This design was run with a modified .lib file in place of the original IHP SG13G2 PDK's. Gate delays, capacitances and power were changed (see the excerpt below), so these are not the results of the original IHP SG13G2. The PDK's .lef, .gds and wire RC files are unchanged.

[src/rtl/test_pulse_train_gen_pkg.sv]
// test_pulse_pkg: register map, CTRL bits, CFG field helpers and FSM states for test_pulse_train_gen
package test_pulse_pkg;

    localparam logic [3:0] ADDR_CTRL          = 4'd0;
    localparam logic [3:0] ADDR_STATUS        = 4'd1;
    localparam logic [3:0] ADDR_PERIOD        = 4'd2;
    localparam logic [3:0] ADDR_REPEAT        = 4'd3;
    localparam logic [3:0] ADDR_START_CFG     = 4'd4;
    localparam logic [3:0] ADDR_STOP_CFG_BASE = 4'd5;

    localparam int CTRL_START = 0;
    localparam int CTRL_ABORT = 1;
    localparam int CTRL_CONT  = 2;

    localparam int CFG_EN_BIT = 31;

    function automatic int cfg_len_lsb(input int delay_w);
        return delay_w;
    endfunction

    function automatic logic [31:0] cfg_mask(input int delay_w, input int len_w);
        logic [31:0] m;
        m = '0;
        m[CFG_EN_BIT] = 1'b1;
        for (int b = 0; b < 31; b++)
            if (b < delay_w + len_w) m[b] = 1'b1;
        return m;
    endfunction

    typedef enum logic [1:0] {IDLE, RUN, DONE} state_t;

endpackage

[src/rtl/test_pulse_train_gen_pulse_channel.sv]
// pulse_channel: one delayed, fixed-length test pulse per strobe
//   avmm_clk, avmm_reset : clock, synchronous active-high reset
//   strobe               : shot strobe; latches en/delay/len and restarts the channel
//   clr                  : abort, forces the channel silent
//   en, delay, len       : live CFG fields from the register file
//   pulse                : registered channel output
//   active               : channel is in its delay or pulse phase
module pulse_channel
    import test_pulse_pkg::*;
#(
    parameter int DELAY_W = 16,
    parameter int LEN_W   = 15
) (
    input  logic               avmm_clk,
    input  logic               avmm_reset,
    input  logic               strobe,
    input  logic               clr,
    input  logic               en,
    input  logic [DELAY_W-1:0] delay,
    input  logic [LEN_W-1:0]   len,
    output logic               pulse,
    output logic               active
);

    logic [DELAY_W-1:0] dly_cnt;
    logic [LEN_W-1:0]   len_cnt, sh_len;
    logic               dly_act, fire;

    assign fire   = en && len != '0;
    assign active = dly_act | pulse;

    // pulse is set on the edge ending cycle t0+delay, so it is high from t0+1+delay for len cycles
    always_ff @(posedge avmm_clk) begin
        if (avmm_reset || clr) begin
            dly_act <= 1'b0;
            pulse   <= 1'b0;
            dly_cnt <= '0;
            len_cnt <= '0;
            sh_len  <= '0;
        end else if (strobe) begin
            sh_len  <= len;
            dly_cnt <= delay;
            len_cnt <= len;
            dly_act <= fire && delay != '0;
            pulse   <= fire && delay == '0;
        end else if (dly_act) begin
            dly_cnt <= dly_cnt - DELAY_W'(1);
            if (dly_cnt == DELAY_W'(1)) begin
                dly_act <= 1'b0;
                pulse   <= 1'b1;
                len_cnt <= sh_len;
            end
        end else if (pulse) begin
            len_cnt <= len_cnt - LEN_W'(1);
            if (len_cnt == LEN_W'(1)) pulse <= 1'b0;
        end
    end

endmodule

[config.mk]
export PLATFORM = ihp-sg13g2
export DESIGN_NAME = pulse_channel
export DESIGN_NICKNAME = d
export VERILOG_FILES = /design/src/rtl/test_pulse_train_gen_pkg.sv /design/src/rtl/test_pulse_train_gen_pulse_channel.sv
export SDC_FILE = /design/constraint.sdc
export NUM_CORES = 1
export LEC_CHECK = 0
export ABC_AREA = 1
export ABC_CLOCK_PERIOD_IN_PS = 1200
export BUFFER_PORTS_ARGS = -buffer_cell sg13g2_buf_2
export CAP_MARGIN = 20
export CORE_ASPECT_RATIO = 1.1
export CORE_UTILIZATION = 42
export CTS_CLUSTER_DIAMETER = 200
export CTS_CLUSTER_SIZE = 7
export DETAILED_ROUTE_END_ITERATION = 8
export LIB_FILES = /design/modified/sg13g2_stdcell_typ_1p20V_25C.lib
export PLACE_DENSITY = 0.71
export RECOVER_POWER = 50
export SLEW_MARGIN = 20
export SYNTH_ARGS = -nofsm -noshare
export SYNTH_HDL_FRONTEND = slang
export SYNTH_SLANG_ARGS = --single-unit
[constraint.sdc]
create_clock -name avmm_clk -period 1.2 [get_ports avmm_clk]
set_input_delay 0.3 -clock avmm_clk [delete_from_list [all_inputs] [get_ports avmm_clk]]
set_output_delay 0.3 -clock avmm_clk [all_outputs]
set_load 0.05 [all_outputs]
[ihp-sg13g2_excerpts/config.mk]
# Excerpt of ihp-sg13g2/config.mk
# A value set with ?= is a default, which the design's own settings replace.
export DONT_USE_CELLS += \
sg13g2_lgcp_1 \
sg13g2_sighold \
sg13g2_slgcp_1 \
sg13g2_dfrbp_2
export IO_PLACER_V ?= Metal2
export IO_PLACER_H ?= Metal3
export CORE_MARGIN ?= 17.5
export PLACE_DENSITY ?= 0.65
export MIN_ROUTING_LAYER    ?= Metal2
export MAX_ROUTING_LAYER    ?= Metal5
[ihp-sg13g2_excerpts/tech.lef]
# Excerpt of ihp-sg13g2/lef/sg13g2_tech.lef
LAYER Metal1
  TYPE ROUTING ;
  DIRECTION HORIZONTAL ;
  PITCH 0.42 ;
  WIDTH 0.16 ;
END Metal1
LAYER Metal2
  TYPE ROUTING ;
  DIRECTION VERTICAL ;
  PITCH 0.48 ;
  WIDTH 0.20 ;
END Metal2
LAYER Metal3
  TYPE ROUTING ;
  DIRECTION HORIZONTAL ;
  PITCH 0.42 ;
  WIDTH 0.20 ;
END Metal3
LAYER Metal4
  TYPE ROUTING ;
  DIRECTION VERTICAL ;
  PITCH 0.48 ;
  WIDTH 0.20 ;
END Metal4
LAYER Metal5
  TYPE ROUTING ;
  DIRECTION HORIZONTAL ;
  PITCH 0.42 ;
  WIDTH 0.20 ;
END Metal5
# Excerpt of ihp-sg13g2/lef/sg13g2_stdcell.lef
SITE CoreSite
  CLASS CORE ;
  SIZE 0.48 BY 3.78 ;
END CoreSite
[ihp-sg13g2_excerpts/setRC.tcl]
# Excerpt of ihp-sg13g2/setRC.tcl
# kohm/um and pF/um, for estimates until the routed wires are extracted.
set_layer_rc -layer Metal2 -resistance 2.53519E-03 -capacitance 1.69121E-04
set_layer_rc -layer Metal3 -resistance 1.54329E-03 -capacitance 1.82832E-04
set_layer_rc -layer Metal4 -resistance 6.31424E-04 -capacitance 1.66454E-04
set_layer_rc -layer Metal5 -resistance 6.84051E-04 -capacitance 8.57431E-05
set_wire_rc -signal -resistance 2.07259E-03 -capacitance 1.73072E-04
set_wire_rc -clock -resistance 2.48603E-03 -capacitance 1.44812E-04
[ihp-sg13g2_excerpts/modified/cells.lib]
/* modified .lib (not the original values) */
/* Excerpt of the modified library that the flow read. Cells: for some kinds of gate, the type with
   the most total area after synthesis (run 1). Some cells of the worst setup path after synthesis
   (run 1) are included. Delay tables are given for some arcs of that path, cut to the rows and
   columns near its slews and loads. The other tables are samples, cut to their first index points.
   Other cells, attributes and tables are omitted. */
/* /design/modified/sg13g2_stdcell_typ_1p20V_25C.lib (modified) */
library (sg13g2_stdcell_typ_1p20V_25C) {
  delay_model : table_lookup;
  capacitive_load_unit (1,pf);
  leakage_power_unit : "1pW";
  time_unit : "1ns";
  voltage_unit : "1V";
  nom_voltage : 1.2;
  power_lut_template (POWER_7x7ds1) {
    variable_1 : input_transition_time;
    variable_2 : total_output_net_capacitance;
  }
  lu_table_template (TIMING_DELAY_7x7ds1) {
    variable_1 : input_net_transition;
    variable_2 : total_output_net_capacitance;
  }
  power_lut_template (passive_POWER_7x1ds1) {
    variable_1 : input_transition_time;
  }
  cell (sg13g2_a21oi_1) {
    area : 9.072;
    cell_leakage_power : 81.2787;
    pin (Y) {
      direction : "output";
      function : "!((A1*A2)+B1)";
      timing () {
        related_pin : "A2";
        timing_sense : negative_unate;
        timing_type : combinational;
        cell_rise (TIMING_DELAY_7x7ds1) {
          index_1 ("0.0186, 0.0966");
          index_2 ("0.001, 0.0234");
          values ( \
            "0.0313189, 0.106277", \
            "0.047381, 0.125193" \
          );
        }
      }
      internal_power () {
        related_pin : "B1";
        rise_power (POWER_7x7ds1) {
          index_1 ("0.0186, 0.0966, 0.174");
          index_2 ("0.001, 0.0234");
          values ( \
            "0.00134492, 0.00161325", \
            "0.00130927, 0.00146401", \
            "0.00140162, 0.0014181" \
          );
        }
      }
    }
    pin (A1) {
      direction : "input";
      capacitance : 0.00280295;
    }
    pin (A2) {
      direction : "input";
      capacitance : 0.00283603;
    }
    pin (B1) {
      direction : "input";
      capacitance : 0.00267681;
    }
  }
  cell (sg13g2_and2_1) {
    area : 9.072;
    cell_leakage_power : 85.3182;
    pin (X) {
      direction : "output";
      function : "(A*B)";
      timing () {
        related_pin : "A";
        timing_sense : positive_unate;
        timing_type : combinational;
        cell_rise (TIMING_DELAY_7x7ds1) {
          index_1 ("0.0186, 0.0966, 0.174");
          index_2 ("0.001, 0.0234, 0.039");
          values ( \
            "0.0583418, 0.118872, 0.157331", \
            "0.0866687, 0.148056, 0.186447", \
            "0.105258, 0.167372, 0.205962" \
          );
        }
      }
    }
    pin (A) {
      direction : "input";
      capacitance : 0.0020849;
    }
    pin (B) {
      direction : "input";
      capacitance : 0.00207962;
    }
  }
  cell (sg13g2_buf_1) {
    area : 7.2576;
    cell_leakage_power : 43.0236;
    pin (X) {
      direction : "output";
      function : "A";
    }
    pin (A) {
      direction : "input";
      capacitance : 0.00203705;
    }
  }
  cell (sg13g2_buf_4) {
    area : 14.5152;
    pin (X) {
      direction : "output";
      function : "A";
      timing () {
        related_pin : "A";
        timing_sense : positive_unate;
        timing_type : combinational;
        cell_rise (TIMING_DELAY_7x7ds1) {
          index_1 ("0.0186, 0.0966");
          index_2 ("0.001, 0.0936");
          values ( \
            "0.03614, 0.0747007", \
            "0.0574066, 0.0965705" \
          );
        }
      }
    }
    pin (A) {
      direction : "input";
      capacitance : 0.00333193;
    }
  }
  cell (sg13g2_dfrbpq_1) {
    area : 48.9888;
    cell_leakage_power : 204.206;
    pin (Q) {
      direction : "output";
      function : "IQ";
      timing () {
        related_pin : "CLK";
        timing_sense : non_unate;
        timing_type : rising_edge;
        cell_fall (TIMING_DELAY_7x7ds1) {
          index_1 ("0.0186, 0.0966");
          index_2 ("0.039, 0.0648");
          values ( \
            "0.207171, 0.25573", \
            "0.239363, 0.287896" \
          );
        }
      }
    }
    pin (CLK) {
      direction : "input";
      capacitance : 0.00265889;
      internal_power () {
        rise_power (passive_POWER_7x1ds1) {
          index_1 ("0.0186, 0.0966, 0.174");
          values ( \
            "0.0082851, 0.00799537, 0.00801517" \
          );
        }
      }
    }
    pin (D) {
      direction : "input";
      capacitance : 0.00136284;
    }
    pin (RESET_B) {
      direction : "input";
      capacitance : 0.00488319;
    }
    ff (IQ,IQN) {
      clear : "RESET_B'";
      clocked_on : "CLK";
      next_state : "D";
    }
  }
  cell (sg13g2_inv_1) {
    area : 5.4432;
    cell_leakage_power : 22.0511;
    pin (Y) {
      direction : "output";
      function : "!(A)";
      timing () {
        related_pin : "A";
        timing_sense : negative_unate;
        timing_type : combinational;
        cell_rise (TIMING_DELAY_7x7ds1) {
          index_1 ("0.0186, 0.0966");
          index_2 ("0.001, 0.0234");
          values ( \
            "0.0197421, 0.081501", \
            "0.0382401, 0.122284" \
          );
        }
      }
    }
    pin (A) {
      direction : "input";
      capacitance : 0.00255203;
    }
  }
  cell (sg13g2_nand2_1) {
    area : 7.2576;
    cell_leakage_power : 34.1232;
    pin (Y) {
      direction : "output";
      function : "!(A*B)";
      timing () {
        related_pin : "A";
        timing_sense : negative_unate;
        timing_type : combinational;
        cell_fall (TIMING_DELAY_7x7ds1) {
          index_1 ("0.0186, 0.0966");
          index_2 ("0.001, 0.0234");
          values ( \
            "0.0168836, 0.0695195", \
            "0.0296415, 0.0927354" \
          );
        }
      }
      internal_power () {
        related_pin : "B";
        rise_power (POWER_7x7ds1) {
          index_1 ("0.0186, 0.0966");
          index_2 ("0.001, 0.0234, 0.039");
          values ( \
            "0.00105498, 0.00113478, 0.00112143", \
            "0.000972477, 0.00106115, 0.00106396" \
          );
        }
      }
    }
    pin (A) {
      direction : "input";
      capacitance : 0.00259734;
    }
    pin (B) {
      direction : "input";
      capacitance : 0.00268031;
    }
  }
  cell (sg13g2_nand2b_1) {
    area : 9.072;
    pin (Y) {
      direction : "output";
      function : "!(!A_N*B)";
      timing () {
        related_pin : "A_N";
        timing_sense : positive_unate;
        timing_type : combinational;
        cell_fall (TIMING_DELAY_7x7ds1) {
          index_1 ("0.0966, 0.174, 0.3294");
          index_2 ("0.039, 0.0648");
          values ( \
            "0.143203, 0.202505", \
            "0.154561, 0.213891", \
            "0.170885, 0.230279" \
          );
        }
      }
    }
    pin (A_N) {
      direction : "input";
      capacitance : 0.00201796;
    }
    pin (B) {
      direction : "input";
      capacitance : 0.00272283;
    }
  }
  cell (sg13g2_nand2b_2) {
    area : 14.5152;
    pin (Y) {
      direction : "output";
      function : "!(!A_N*B)";
      timing () {
        related_pin : "A_N";
        timing_sense : positive_unate;
        timing_type : combinational;
        cell_rise (TIMING_DELAY_7x7ds1) {
          index_1 ("0.0186, 0.0966, 0.174");
          index_2 ("0.001, 0.0468");
          values ( \
            "0.0380242, 0.0762888", \
            "0.0600958, 0.0987123", \
            "0.0750075, 0.114258" \
          );
        }
      }
    }
    pin (A_N) {
      direction : "input";
      capacitance : 0.00197971;
    }
    pin (B) {
      direction : "input";
      capacitance : 0.00505409;
    }
  }
  cell (sg13g2_nor2_1) {
    area : 7.2576;
    cell_leakage_power : 38.1448;
    pin (Y) {
      direction : "output";
      function : "!(A+B)";
      timing () {
        related_pin : "B";
        timing_sense : negative_unate;
        timing_type : combinational;
        cell_rise (TIMING_DELAY_7x7ds1) {
          index_1 ("0.0966, 0.174, 0.3294");
          index_2 ("0.001, 0.0234");
          values ( \
            "0.0454883, 0.158487", \
            "0.0551259, 0.18443", \
            "0.0682785, 0.229995" \
          );
        }
      }
    }
    pin (A) {
      direction : "input";
      capacitance : 0.00231092;
    }
    pin (B) {
      direction : "input";
      capacitance : 0.00221849;
    }
  }
  cell (sg13g2_o21ai_1) {
    area : 9.072;
    cell_leakage_power : 63.32;
    pin (Y) {
      direction : "output";
      function : "!((A1+A2)*B1)";
      timing () {
        related_pin : "A1";
        timing_sense : negative_unate;
        timing_type : combinational;
        cell_rise (TIMING_DELAY_7x7ds1) {
          index_1 ("0.0186, 0.0966, 0.174");
          index_2 ("0.001, 0.0234");
          values ( \
            "0.0608258, 0.203501", \
            "0.086767, 0.232989", \
            "0.103634, 0.258226" \
          );
        }
      }
    }
    pin (A1) {
      direction : "input";
      capacitance : 0.00222522;
    }
    pin (A2) {
      direction : "input";
      capacitance : 0.0022048;
    }
    pin (B1) {
      direction : "input";
      capacitance : 0.00211836;
    }
  }
  cell (sg13g2_or2_1) {
    area : 9.072;
    cell_leakage_power : 64.3412;
    pin (X) {
      direction : "output";
      function : "(A+B)";
      timing () {
        related_pin : "A";
        timing_sense : positive_unate;
        timing_type : combinational;
        cell_rise (TIMING_DELAY_7x7ds1) {
          index_1 ("0.0186, 0.0966");
          index_2 ("0.001, 0.0234, 0.039");
          values ( \
            "0.0298744, 0.0648407, 0.0878602", \
            "0.0495711, 0.0848148, 0.107862" \
          );
        }
      }
    }
    pin (A) {
      direction : "input";
      capacitance : 0.0017775;
    }
    pin (B) {
      direction : "input";
      capacitance : 0.00165393;
    }
  }
  cell (sg13g2_tiehi) {
    area : 7.2576;
    cell_leakage_power : 39.4849;
    pin (L_HI) {
      direction : "output";
      function : "1";
    }
  }
  cell (sg13g2_xnor2_1) {
    area : 14.5152;
    cell_leakage_power : 66.2208;
    pin (Y) {
      direction : "output";
      function : "!(A^B)";
      timing () {
        related_pin : "A";
        timing_sense : non_unate;
        timing_type : combinational;
        cell_rise (TIMING_DELAY_7x7ds1) {
          index_1 ("0.0186, 0.0966");
          index_2 ("0.001, 0.0234, 0.039");
          values ( \
            "0.027742, 0.0950716, 0.140937", \
            "0.0417883, 0.111477, 0.157528" \
          );
        }
      }
    }
    pin (A) {
      direction : "input";
      capacitance : 0.00500339;
    }
    pin (B) {
      direction : "input";
      capacitance : 0.0045286;
    }
  }
}
The following results are with the modified .lib, not the original.
# ---- After elaboration in Yosys (flattened, before gate mapping)
# Cells that the tools add are included.
dict set report word_totals {
  regBits 48
  latchBits 0
  mem_bits_rw 0
  mem_bits_ro 0
  in_bits 36
  output_inout_bits 2
  wordCells 35
  memories 0
}
dict set report classes {
  n_addsub 2
  mul 0
  n_div 0
  magnitude_cmp 0
  eq_ne 3
  shift 0
  n_mux 14
  bitwise 1
  n_reduce_logical 10
}
# cell count
set op_table {}
lappend op_table {{$mux W15} 4}
lappend op_table {{$mux W16} 2}
lappend op_table {{$eq A16 B1 Y1 const B} 1}
lappend op_table {{$logic_not A16 Y1} 1}
lappend op_table {{$reduce_bool A16 Y1} 1}
lappend op_table {{$sub A16 B1 Y16 const B} 1}
lappend op_table {{$eq A15 B1 Y1 const B} 1}
lappend op_table {{$reduce_bool A15 Y1} 1}
lappend op_table {{$sub A15 B1 Y15 const B} 1}
lappend op_table {{$mux W1} 8}
lappend op_table {{$logic_and A1 B1 Y1} 3}
lappend op_table {{$ne A3 B2 Y1 const B} 1}
lappend op_table {{$reduce_bool A3 Y1} 1}
lappend op_table {{$reduce_and A2 Y1} 1}
lappend op_table {{$reduce_bool A2 Y1} 1}
lappend op_table {{$logic_or A1 B1 Y1} 1}
lappend op_table {{$or A1 B1 Y1} 1}

# ---- Depth between registers and ports, before layout
# Gate-level depths: netlist (run 1).
dict set report depth {
  ltp_word 5
  depth_mapped 10
  depth_no_buf 9
}

# ---- Worst setup path before layout (run 1)
# OpenSTA, ideal clock, no wires.
dict set report synth_timing {
  kind {flip-flop to flip-flop}
  startpoint {reg pulse}
  endpoint {reg len_cnt[0]}
  setup_ns 0.100
  arrival_ns 0.653
  required_ns 1.100
  path_slack_ns 0.448
  path_stages_with_launch 7
  n_path_buf 1
  synth_period_minus_slack_ns 0.752
  cell_sequence {dfrbpq_1 -> nand2b_1 -> nor2_1 -> nand2b_2 -> buf_4 -> nand2_1 -> a21oi_1}
}
dict set report synth_via {
  elab_chain_len 2
}
# item line_no
set synth_lines {}
lappend synth_lines {{start, declared} test_pulse_train_gen_pulse_channel.sv:21} ;# output logic pulse,
lappend synth_lines {{start signal, assigned} test_pulse_train_gen_pulse_channel.sv:36} ;# pulse <= 1'b0;
lappend synth_lines {{start signal, assigned} test_pulse_train_gen_pulse_channel.sv:45} ;# pulse <= fire && delay == '0;
lappend synth_lines {{start signal, assigned} test_pulse_train_gen_pulse_channel.sv:50} ;# pulse <= 1'b1;
lappend synth_lines {{$reduce_bool A3 Y1 (no source line)} n/a}
lappend synth_lines {{$reduce_and A2 Y1 (no source line)} n/a}
lappend synth_lines {{end signal, assigned} test_pulse_train_gen_pulse_channel.sv:43} ;# len_cnt <= len;
lappend synth_lines {{end signal, assigned} test_pulse_train_gen_pulse_channel.sv:51} ;# len_cnt <= sh_len;
lappend synth_lines {{end signal, assigned} test_pulse_train_gen_pulse_channel.sv:54} ;# len_cnt <= len_cnt - LEN_W'(1);
lappend synth_lines {{end, declared} test_pulse_train_gen_pulse_channel.sv:26} ;# logic [LEN_W-1:0] len_cnt, sh_len;
# Every way passes these cells.
# A chain may end at the register's enable or synchronous reset.

# ---- Final worst setup path (run 1)
dict set report layout_timing {
  startpoint {reg dly_cnt[9]}
  endpoint {reg len_cnt[4]}
}
dict set report layout_via {
  elab_chain_len 3
}
# item line_no
set layout_lines {}
lappend layout_lines {{start, declared} test_pulse_train_gen_pulse_channel.sv:25} ;# logic [DELAY_W-1:0] dly_cnt;
lappend layout_lines {{start signal, assigned} test_pulse_train_gen_pulse_channel.sv:42} ;# dly_cnt <= delay;
lappend layout_lines {{start signal, assigned} test_pulse_train_gen_pulse_channel.sv:47} ;# dly_cnt <= dly_cnt - DELAY_W'(1);
lappend layout_lines {{$eq A16 B1 Y1} test_pulse_train_gen_pulse_channel.sv:48} ;# if (dly_cnt == DELAY_W'(1)) begin
lappend layout_lines {{$ne A3 B2 Y1 (no source line)} n/a}
lappend layout_lines {{$reduce_and A2 Y1 (no source line)} n/a}
# Every way passes these cells.

# ---- Use of the excerpt's cells after synthesis (run 1)
# cell count area_um2
set synth_cell_usage {}
lappend synth_cell_usage {dfrbpq_1 48 2351.5}
lappend synth_cell_usage {nand2_1 108 783.8}
lappend synth_cell_usage {a21oi_1 49 444.5}
lappend synth_cell_usage {nor2_1 37 268.5}
lappend synth_cell_usage {nand2b_1 15 136.1}
lappend synth_cell_usage {o21ai_1 15 136.1}
lappend synth_cell_usage {inv_1 19 103.4}
lappend synth_cell_usage {xnor2_1 7 101.6}
lappend synth_cell_usage {buf_1 11 79.8}
lappend synth_cell_usage {buf_4 2 29.0}
lappend synth_cell_usage {and2_1 2 18.1}
lappend synth_cell_usage {nand2b_2 1 14.5}
lappend synth_cell_usage {or2_1 1 9.1}
lappend synth_cell_usage {tiehi 1 7.3}
lappend synth_cell_usage {{types not in the excerpt (17)} 82 881.1}
lappend synth_cell_usage {total 398 5364.5}

# ---- Slew, load and delay along the worst setup path after synthesis (run 1)
# OpenSTA, ideal clock, no wires.
dict set report synth_launch {
  kind {flip-flop to flip-flop}
  launch_clk_at_ns 0.0000
}
# cell pins edge_in_out input_transition_ns fanout load_pF arc_delay_ns
set synth_arcs {}
lappend synth_arcs {dfrbpq_1 CLK->Q rise->fall 0.0000 3 0.0542 0.2280}
lappend synth_arcs {nand2b_1 A_N->Y fall->fall 0.1447 2 0.0522 0.1805}
lappend synth_arcs {nor2_1 B->Y fall->rise 0.1687 2 0.0043 0.0733}
lappend synth_arcs {nand2b_2 A_N->Y rise->rise 0.0623 4 0.0199 0.0663}
lappend synth_arcs {buf_4 A->X rise->rise 0.0329 10 0.0256 0.0503}
lappend synth_arcs {nand2_1 A->Y rise->fall 0.0219 1 0.0028 0.0217}
lappend synth_arcs {a21oi_1 A2->Y fall->rise 0.0184 1 0.0014 0.0325}
dict set report synth_path_end {
  arrival_ns 0.6526
  required_ns 1.1004
  path_slack_ns 0.4478
}

The following results are with the modified .lib, not the original.
==> results of run 1 <==
## metal layers
metal	track usage [%]	vias up	wire [µm]
Metal1	-	1513	-
Metal2	16.85	1263	5500
Metal3	10.67	43	4570
Metal4	0.06164	2	254
Metal5	0	-	2
## power by group through the flow
stage	logic, mW	registers, mW	clock network, mW
global placement	0.375	1.72	0
CTS	0.387	1.71	0.596
global route	0.449	1.71	0.653
detailed placement	0.384	1.72	0
floorplan	0.259	1.71	0
finish	0.387	1.71	0.575
## cells by family after synthesis
| group | count (synthesis) |
|---|---|
| DFF | 48 |
| xor gates and xnor gates | 9 |
| AOI/OAI and AO/OA | 93 |
| and+or+nand+nor | 208 |
| buffers and inverters | 39 |
| other | 1 |
## registers in the layout, summed over array words and instances, names as in the netlist
register and flops:
dly_cnt 16, len_cnt 15, sh_len 15, dly_act 1, pulse 1
## Yosys cell counts, types with 6 or more instances
library cell and instances:
xnor2_1 7, a22oi_1 19, nand4_1 6, dfrbpq_1 48
nor2_2 10, nand3_1 16, buf_1 11, a21o_1 8
o21ai_1 15, nand2_1 108, nand2b_1 15, inv_1 19
nor2_1 37, a21oi_1 49
## worst max-delay path: cells and delay by family, from the launching register on
family / cells / cell delay, ns
compound gates: 1 / 0.04
buf+inv: 3 / 0.18
flops: 1 / 0.17
simple gates: 6 / 0.41
## path summary, 6_finish.rpt
check	startpoint	end	depth (start not counted)
worst max-delay path	dly_cnt[9]	len_cnt[4]	10
worst min-delay path	sh_len[11]	sh_len[11]	2
worst max register to register	dly_cnt[9]	len_cnt[4]	10
worst min register to register	sh_len[11]	sh_len[11]	2
## final cells by class
| cell class | count | area share, % |
|---|---|---|
| multi-input combinational | 310 | 43.84 |
| tie | 48 | 5.622 |
| clock buffer | 9 | 2.108 |
| timing repair buffer | 61 | 8.170 |
| sequential | 48 | 37.95 |
| inverter | 24 | 2.313 |
## per-stage QoR
step	cell area, µm²	hold slack (ns)	worst slack (ns)
after detailed placement	6093	0.2087	0.2603
after floorplan	5706	0.2017	0.4478
after CTS	6223	0.2148	0.3768
after global routing	6196	0.2226	0.1888
final	6196	0.2139	0.3042
after global placement	6093	0.2092	0.2984
==> run_results.csv, run 1 <==
group,metric,value,unit
logic_synthesis,synth_seq_area_share,43.83,%
outcome,status,"finished, final reports clean",
detailed_routing,drt_pre_antenna_iters,4,
floorplanning,die_w,142.8,µm
logic_synthesis,synthFlopType,"dfrbpq_1",
clock_network,postCtsHoldBufs,0,
logic_synthesis,synth_comb_area_leader,"simple AND/OR/NAND/NOR gates",
pwr,p_clk_share,21.5,%
detailed_routing,via_count,2821,
pwr,p_leak,248.5,nW
logic_synthesis,synth_mux_area_share,0,%
grt,grt_overflow,0,
timing,slew_violations,0,
critical_path,path_class,"register to register",
critical_path,cp_max_fo,8,
cells_and_area,final_common_cell,"nand2_1",
clock_network,cts_resized,0,
cells_and_area,multi_input_area,2716,µm²
critical_path,start_kind,"register",
logic_synthesis,yosysUniqueCellTypes,31,
detailed_routing,ant_nets,0,
logic_synthesis,synth.area.top_cells,"dfrbpq_1, nand2_1, a21oi_1",
cells_and_area,final_util,51.05,%
placed_design,io_buffer_count,37,
logic_synthesis,netlist_instances,398,
cells_and_area,antenna_cells,0,
pwr,combPwrFrac,14.5,%
critical_path,crit_top_cell,"nand2_1",
critical_path,crit_arrival,0.90,ns
timing,max_slew_margin,91.27,%
placed_design,placedCellCount,491,
floorplanning,initial_utilization,44.20,%
pwr,powerDensity,431.3,nW/µm²
pwr,pwr-share-seq,64.0,%
floorplanning,core,12140,µm²
timing,fin_setup_tns,0,ns
hold_path,hold_class,"register to register",
timing,drv_fanout,0,
placed_design,gp_congestion,0.5175,
floorplanning,rows,30,
cells_and_area,final_cell_mix,"nand2_1, a21oi_1, dfrbpq_1, tiehi, nor2_1",
pwr,power_switching_share,23.75,%
logic_synthesis,syn_area,5365,µm²
grt,grt_pass1_vias,2921,
cells_and_area,final_cell_count_no_fill,500,
critical_path,worst_ep_required_time,1.21,ns
timing,rsz0062_at_grt,"false",
placed_design,hpwl,8137,µm
critical_path,rrSetupSlack,0.30,ns
clock_network,clock_latency,0.11,ns
grt,antenna_found_initial,0,
grt,grtUsageTotal,6.754,%
cells_and_area,regArea,2351,µm²
logic_synthesis,synth_compound_gate_area_share,17.10,%
clock_network,cts_setup_buffers,0,
logic_synthesis,yosys_warnings,1,
detailed_routing,avgRoutedWirePerCell,20.66,µm
critical_path,cpPeakStageDelay,0.17,ns
cells_and_area,fillers,752,
logic_synthesis,synth_seq_cells,48,
logic_synthesis,synth_top_cell_area_share,43.83,%
logic_synthesis,synth_xor_area_share,2.435,%
pwr,irDropWorstVdd,3641,µV
critical_path,end_kind,"register",
floorplanning,dieArea,21920,µm²
timing,setup_viol,0,
logic_synthesis,synth_area_leader_cell,"dfrbpq_1",
detailed_routing,drt_iter0_markers,166,
logic_synthesis,yosys.area_share.simple,31.46,%
clock_network,cts_tree,"done",
timing,fin_crit,0.8958,ns
clock_network,root_buffer,"buf_4",
pwr,power.internal,2.037,mW
timing,final.setup_skew,0.002891,ns
cells_and_area,finalNetCount,538,
logic_synthesis,avgSynthCellArea,13.48,µm²
critical_path,critical_path.slowest_cell,"dfrbpq_1",
grt,grt_max_degree,9,
cells_and_area,area_growth,15.49,%
clock_network,htreeDepth,3,
clock_network,numCtsBuffers,9,
timing,final_hold_viol_count,0,
detailed_routing,via_per_inst,5.642,
floorplanning,well_tap_count,0,
detailed_routing,drc,0,
floorplanning,io_pins,38,
clock_network,cts.path.max_buffers,2,
pwr,power,2.672,mW
pwr,net-switching-power,634.5,µW
clock_network,clkSinkCount,48,
clock_network,path_clk_slew,0.02,ns
run,maxCapViolCount,0,
cells_and_area,drive_gt1_share,12.20,%
timing,min_period_over_period,74.65,%
timing,fmax,1.116,GHz
floorplanning,die_y,153.5,µm
timing,tightest_slew,0.2188,ns
critical_path,path_cells,"inv_1 > nand3b_1 > nor2b_1 > nand3_1 > nand2_1 > nand2b_1 > inv_4 > buf_1 > nand2_1 > a21oi_1",
detailed_routing,drt_wl_total,10330,µm
grt,grt_first_pass_wirelength,17120,µm
No activity file was read; power rests on OpenSTA's default activity.
==> run 2, diff against run 1 <==
- ABC_CLOCK_PERIOD_IN_PS: 1200 -> 850
- clock period: 1.2 -> 0.85 ns (I/O delays scaled with it)
The following results are with the modified .lib, not the original.
==> run_results.csv, run 2 (synthesis results as in run 1) <==
group,metric,value,unit
outcome,status,"finished, final reports clean",
floorplanning,io_pins,38,
timing,fin_setup_tns,0,ns
critical_path,cp_max_fo,7,
pwr,p_leak,243.7,nW
hold_path,hold_class,"input pin to register",
placed_design,gp_congestion,0.5239,
grt,top_usage_layer,"Metal2",
floorplanning,initial_utilization,44.20,%
critical_path,worst_ep_required_time,0.86,ns
critical_path,start_kind,"register",
cells_and_area,antenna_cells,0,
grt,grt_pass1_vias,2828,
clock_network,cts_tree,"done",
timing,fin_ws,0.08896,ns
floorplanning,dieArea,21920,µm²
placed_design,post-place-ws,0.09075,ns
timing,hold_ws,0.2119,ns
cells_and_area,final_cell_count_no_fill,509,
critical_path,rr_startpoint,"len_cnt[0]",
cells_and_area,final_util,51.78,%
timing,final.setup_skew,0.003793,ns
grt,grt_overflow,0,
timing,max_slew_margin,92.12,%
hold_path,hold_start,"len[12]",
floorplanning,well_tap_count,0,
critical_path,path_class,"register to register",
placed_design,io_buffer_count,37,
critical_path,r2r_end,"len_cnt[10]",
timing,tightest_slew,0.1976,ns
pwr,powerDensity,600.4,nW/µm²
cells_and_area,drive_gt1_share,12.97,%
critical_path,rrSetupSlack,0.09,ns
grt,metal2_usage,15.35,%
timing,rsz0062_at_grt,"false",
critical_path,crit_arrival,0.77,ns
grt,gr-usage-metal3,11.23,%
grt,grt.metal4_usage,0,%
detailed_routing,avgRoutedWirePerCell,19.97,µm
hold_path,holdPathEnd,"sh_len[12]",
timing,drv_fanout,0,
grt,antenna_found_initial,0,
clock_network,root_buffer,"buf_4",
cells_and_area,finalNetCount,547,
clock_network,postCtsHoldBufs,0,
timing,final_hold_viol_count,0,
grt,grt_max_degree,9,
floorplanning,core,12140,µm²
grt,grtUsageTotal,6.561,%
placed_design,hpwl,8127,µm
placed_design,placedCellCount,498,
cells_and_area,area_growth,17.15,%
clock_network,path_clk_slew,0.02,ns
cells_and_area,final_common_cell,"nand2_1",
detailed_routing,via_count,2831,
clock_network,htreeDepth,3,
detailed_routing,drt_wl_total,10170,µm
timing,slew_violations,0,
clock_network,cts.path.max_buffers,2,
critical_path,end_kind,"register",
run,maxCapViolCount,0,
clock_network,clock_latency,0.11,ns
clock_network,numCtsBuffers,9,
timing,fmax,1.314,GHz
cells_and_area,final_cell_mix,"nand2_1, a21oi_1, tiehi",
hold_path,min_path_cells,3,
timing,min_period_over_period,89.53,%
timing,setup_viol,0,
detailed_routing,drt_iter0_markers,130,
pwr,irDropWorstVdd,7478,µV
detailed_routing,drc,0,
cells_and_area,top_regs,"dly_cnt: 16 flops, len_cnt: 15 flops, sh_len: 15 flops",
timing,fin_crit,0.7610,ns
floorplanning,die_w,142.8,µm
cells_and_area,largest-register,"dly_cnt",
grt,grt_first_pass_wirelength,16380,µm
detailed_routing,via_per_inst,5.562,
cells_and_area,largest_reg_flops,16,
critical_path,reg2reg_depth,6,
floorplanning,rows,30,
detailed_routing,ant_nets,0,
clock_network,clkSinkCount,48,
floorplanning,die_y,153.5,µm
detailed_routing,drt_pre_antenna_iters,4,
==> run 2: cell count changes in the layout (fill, tap and decap cells not counted), sizes merged <==
cell,previous run,this run
buf,70,79
==> run 2: how the worst max path moves through the flow <==
| stage | depth (start not counted) | to | slack [ns] | start |
|---|---|---|---|---|
| final | 6 | len_cnt[10] | 0.09 | len_cnt[0] |
| after global routing | 11 | len_cnt[8] | 0.006 | dly_cnt[9] |
| after CTS | 10 | len_cnt[1] | 0.09 | dly_cnt[9] |
| after detailed placement | 7 | len_cnt[14] | 0.09 | strobe |
| after global placement | 7 | len_cnt[13] | 0.09 | strobe |
| after floorplan | 6 | len_cnt[0] | 0.1 | pulse |
==> run 2: layout make-up <==
type	instances	area, µm²
repair buffers	70	578.8
fillers	744	5853
tie cells	48	348.4
flip-flops and latches	48	2353
inverters	24	141.5
multi-input cells	310	2732
clock buffers	9	130.6
==> run 2: through the flow <==
stage | power, mW | cell area [µm²]
after floorplan | 2.785 | 5706
after global placement | 2.962 | 6144
after detailed placement | 2.973 | 6144
after CTS | 3.806 | 6274
after global routing | 4.000 | 6285
final | 3.773 | 6285
==> run 2: routing by layer <==
metal | wire (µm) | up-vias | share of wire [%]
Metal2 | 5278 | 1238 | 52
Metal3 | 4647 | 55 | 46
Metal5 | 0 | - | 0
Metal4 | 242 | 0 | 2.4
Metal1 | - | 1538 | -
==> run 2: critical path: stages (launching register included) <==
cell	delay (ns)
dfrbpq_1	0.18
nor2_2	0.09
nand3_1	0.09
nor2_2	0.11
nand3_1	0.08
a21o_1	0.08
a21oi_2	0.03
==> run 2: power breakdown <==
group	internal [mW]	switching, mW	total (mW)
registers	2.38	0.0353	2.41
clock network	0.330	0.474	0.803
logic	0.179	0.378	0.557
total	2.89	0.887	3.77
==> run 2: repair_timing <==
item	4_1_cts	5_1_grt
gates resized for setup	0	1
setup buffers	0	2
setup endpoints to repair	0	9
==> run 3, diff against run 2 <==
- RECOVER_POWER: 50 -> 25
- SLEW_MARGIN: 20 -> 15
The following results are with the modified .lib, not the original.
==> run_results.csv, run 3 (synthesis results as in run 1) <==
group,metric,value,unit
clock_network,clock_latency,0.11,ns
placed_design,post-place-ws,0.09075,ns
cells_and_area,final_cell_mix,"nand2_1, a21oi_1, tiehi",
grt,grt_overflow,0,
pwr,net-switching-power,887.2,µW
floorplanning,core,12140,µm²
detailed_routing,avgRoutedWirePerCell,19.97,µm
cells_and_area,antenna_cells,0,
critical_path,path_class,"register to register",
clock_network,numCtsBuffers,9,
cells_and_area,drive_gt1_share,13.75,%
pwr,power_switching_share,23.50,%
cells_and_area,final_cell_count_no_fill,509,
timing,setup_viol,0,
placed_design,gp_congestion,0.5239,
cells_and_area,largest_reg_flops,16,
critical_path,start_kind,"register",
run,maxCapViolCount,0,
timing,tightest_slew,0.1976,ns
critical_path,end_kind,"register",
cells_and_area,finalNetCount,547,
timing,final_hold_viol_count,0,
cells_and_area,final_util,51.84,%
floorplanning,rows,30,
pwr,p_leak,243.3,nW
timing,fin_setup_tns,0,ns
pwr,p_clk_share,21.3,%
detailed_routing,drt_pre_antenna_iters,4,
detailed_routing,drc,0,
pwr,powerDensity,599.9,nW/µm²
timing,rsz0062_at_grt,"false",
pwr,combPwrFrac,14.8,%
critical_path,cp-endpoint,"len_cnt[10]",
timing,final.setup_skew,0.003793,ns
cells_and_area,fillers,746,
critical_path,rrSetupSlack,0.09,ns
clock_network,path_clk_slew,0.02,ns
clock_network,clkSinkCount,48,
hold_path,hold_class,"input pin to register",
floorplanning,dieArea,21920,µm²
detailed_routing,via_count,2831,
floorplanning,io_pins,38,
timing,fmax,1.314,GHz
placed_design,io_buffer_count,37,
timing,hold_ws,0.2119,ns
floorplanning,initial_utilization,44.20,%
critical_path,worst_ep_required_time,0.86,ns
grt,grt_pass1_vias,2828,
cells_and_area,top_regs,"dly_cnt: 16 flops, len_cnt: 15 flops, sh_len: 15 flops",
detailed_routing,drt_wl_total,10170,µm
timing,slew_violations,0,
floorplanning,die_y,153.5,µm
detailed_routing,ant_nets,0,
grt,grt_max_degree,9,
placed_design,hpwl,8127,µm
floorplanning,well_tap_count,0,
pwr,pwr-share-seq,63.9,%
clock_network,cts_tree,"done",
pwr,power.internal,2.887,mW
timing,max_slew_margin,92.12,%
timing,drv_fanout,0,
cells_and_area,largest-register,"dly_cnt",
critical_path,r2r_end,"len_cnt[10]",
clock_network,htreeDepth,3,
floorplanning,die_w,142.8,µm
cells_and_area,final_common_cell,"nand2_1",
cells_and_area,multi_input_area,2732,µm²
grt,grtUsageTotal,6.561,%
critical_path,rr_startpoint,"len_cnt[0]",
detailed_routing,via_per_inst,5.562,
outcome,status,"finished, final reports clean",
grt,grt_first_pass_wirelength,16380,µm
timing,fin_crit,0.7611,ns
clock_network,cts.path.max_buffers,2,
pwr,irDropWorstVdd,7478,µV
critical_path,crit_arrival,0.77,ns
cells_and_area,area_growth,17.28,%
cells_and_area,regArea,2353,µm²
timing,min_period_over_period,89.54,%
critical_path,worstSetupStartpoint,"len_cnt[0]",
critical_path,reg2reg_depth,6,
placed_design,placedCellCount,498,
timing,fin_ws,0.08894,ns
clock_network,root_buffer,"buf_4",
grt,antenna_found_initial,0,
detailed_routing,drt_iter0_markers,130,
critical_path,cp_max_fo,7,
[run 3: changes by cell type in the layout (fill, tap and decap cells not counted)]
cell,delta
buf_1,-3
inv_1,-1
buf_2,+3
inv_2,+1
[run 3: routing by layer]
metal	GRT usage, %	vias up	routed length [µm]
Metal1	-	1538	-
Metal2	15.35	1238	5278
Metal3	11.23	55	4644
Metal4	0	0	242
Metal5	0	-	0
[run 3: metrics by stage]
stage               total power, mW  instance area [µm²]
floorplan                     2.785                 5706
global placement              2.962                 6144
detailed placement            2.973                 6144
CTS                           3.806                 6274
global route                  4.002                 6292
finish                        3.775                 6292
[run 3: final cells by class]
type                            instances  share of cell area, %
Clock buffer                            9                  2.076
Inverter                               24                  2.278
Multi-Input combinational cell        310                  43.43
Sequential cell                        48                  37.40
Tie cell                               48                  5.536
Timing Repair Buffer                   70                  9.285
[run 3: what timing repair did]
item | 4_1_cts | 5_1_grt
endpoints found under the setup margin | 0 | 9
setup buffers | 0 | 2
gates resized for setup | 0 | 1
hold buffers | 0 | 0
[run 3: worst min path at each step]
stage	from	endpoint	slack, ns	cells after the start
floorplan	sh_len[10]	sh_len[10]	0.20	2
global placement	sh_len[12]	sh_len[12]	0.21	2
detailed placement	sh_len[13]	sh_len[13]	0.21	2
CTS	len[12]	sh_len[12]	0.20	3
global route	len[12]	sh_len[12]	0.19	3
finish	len[12]	sh_len[12]	0.21	3
[run 3: power groups by stage]
stage | Combinational [mW] | Clock [mW] | Sequential (mW)
4_1_cts | 0.549 | 0.845 | 2.41
3_5_place_dp | 0.545 | 0 | 2.43
3_3_place_gp | 0.537 | 0 | 2.43
5_1_grt | 0.645 | 0.938 | 2.42
6_report | 0.558 | 0.803 | 2.41
2_1_floorplan | 0.366 | 0 | 2.42
[run 3: critical path: stages, from the launching register on]
cell	delay [ns]
dfrbpq_1	0.18
nor2_2	0.09
nand3_1	0.09
nor2_2	0.11
nand3_1	0.08
a21o_1	0.08
a21oi_2	0.03
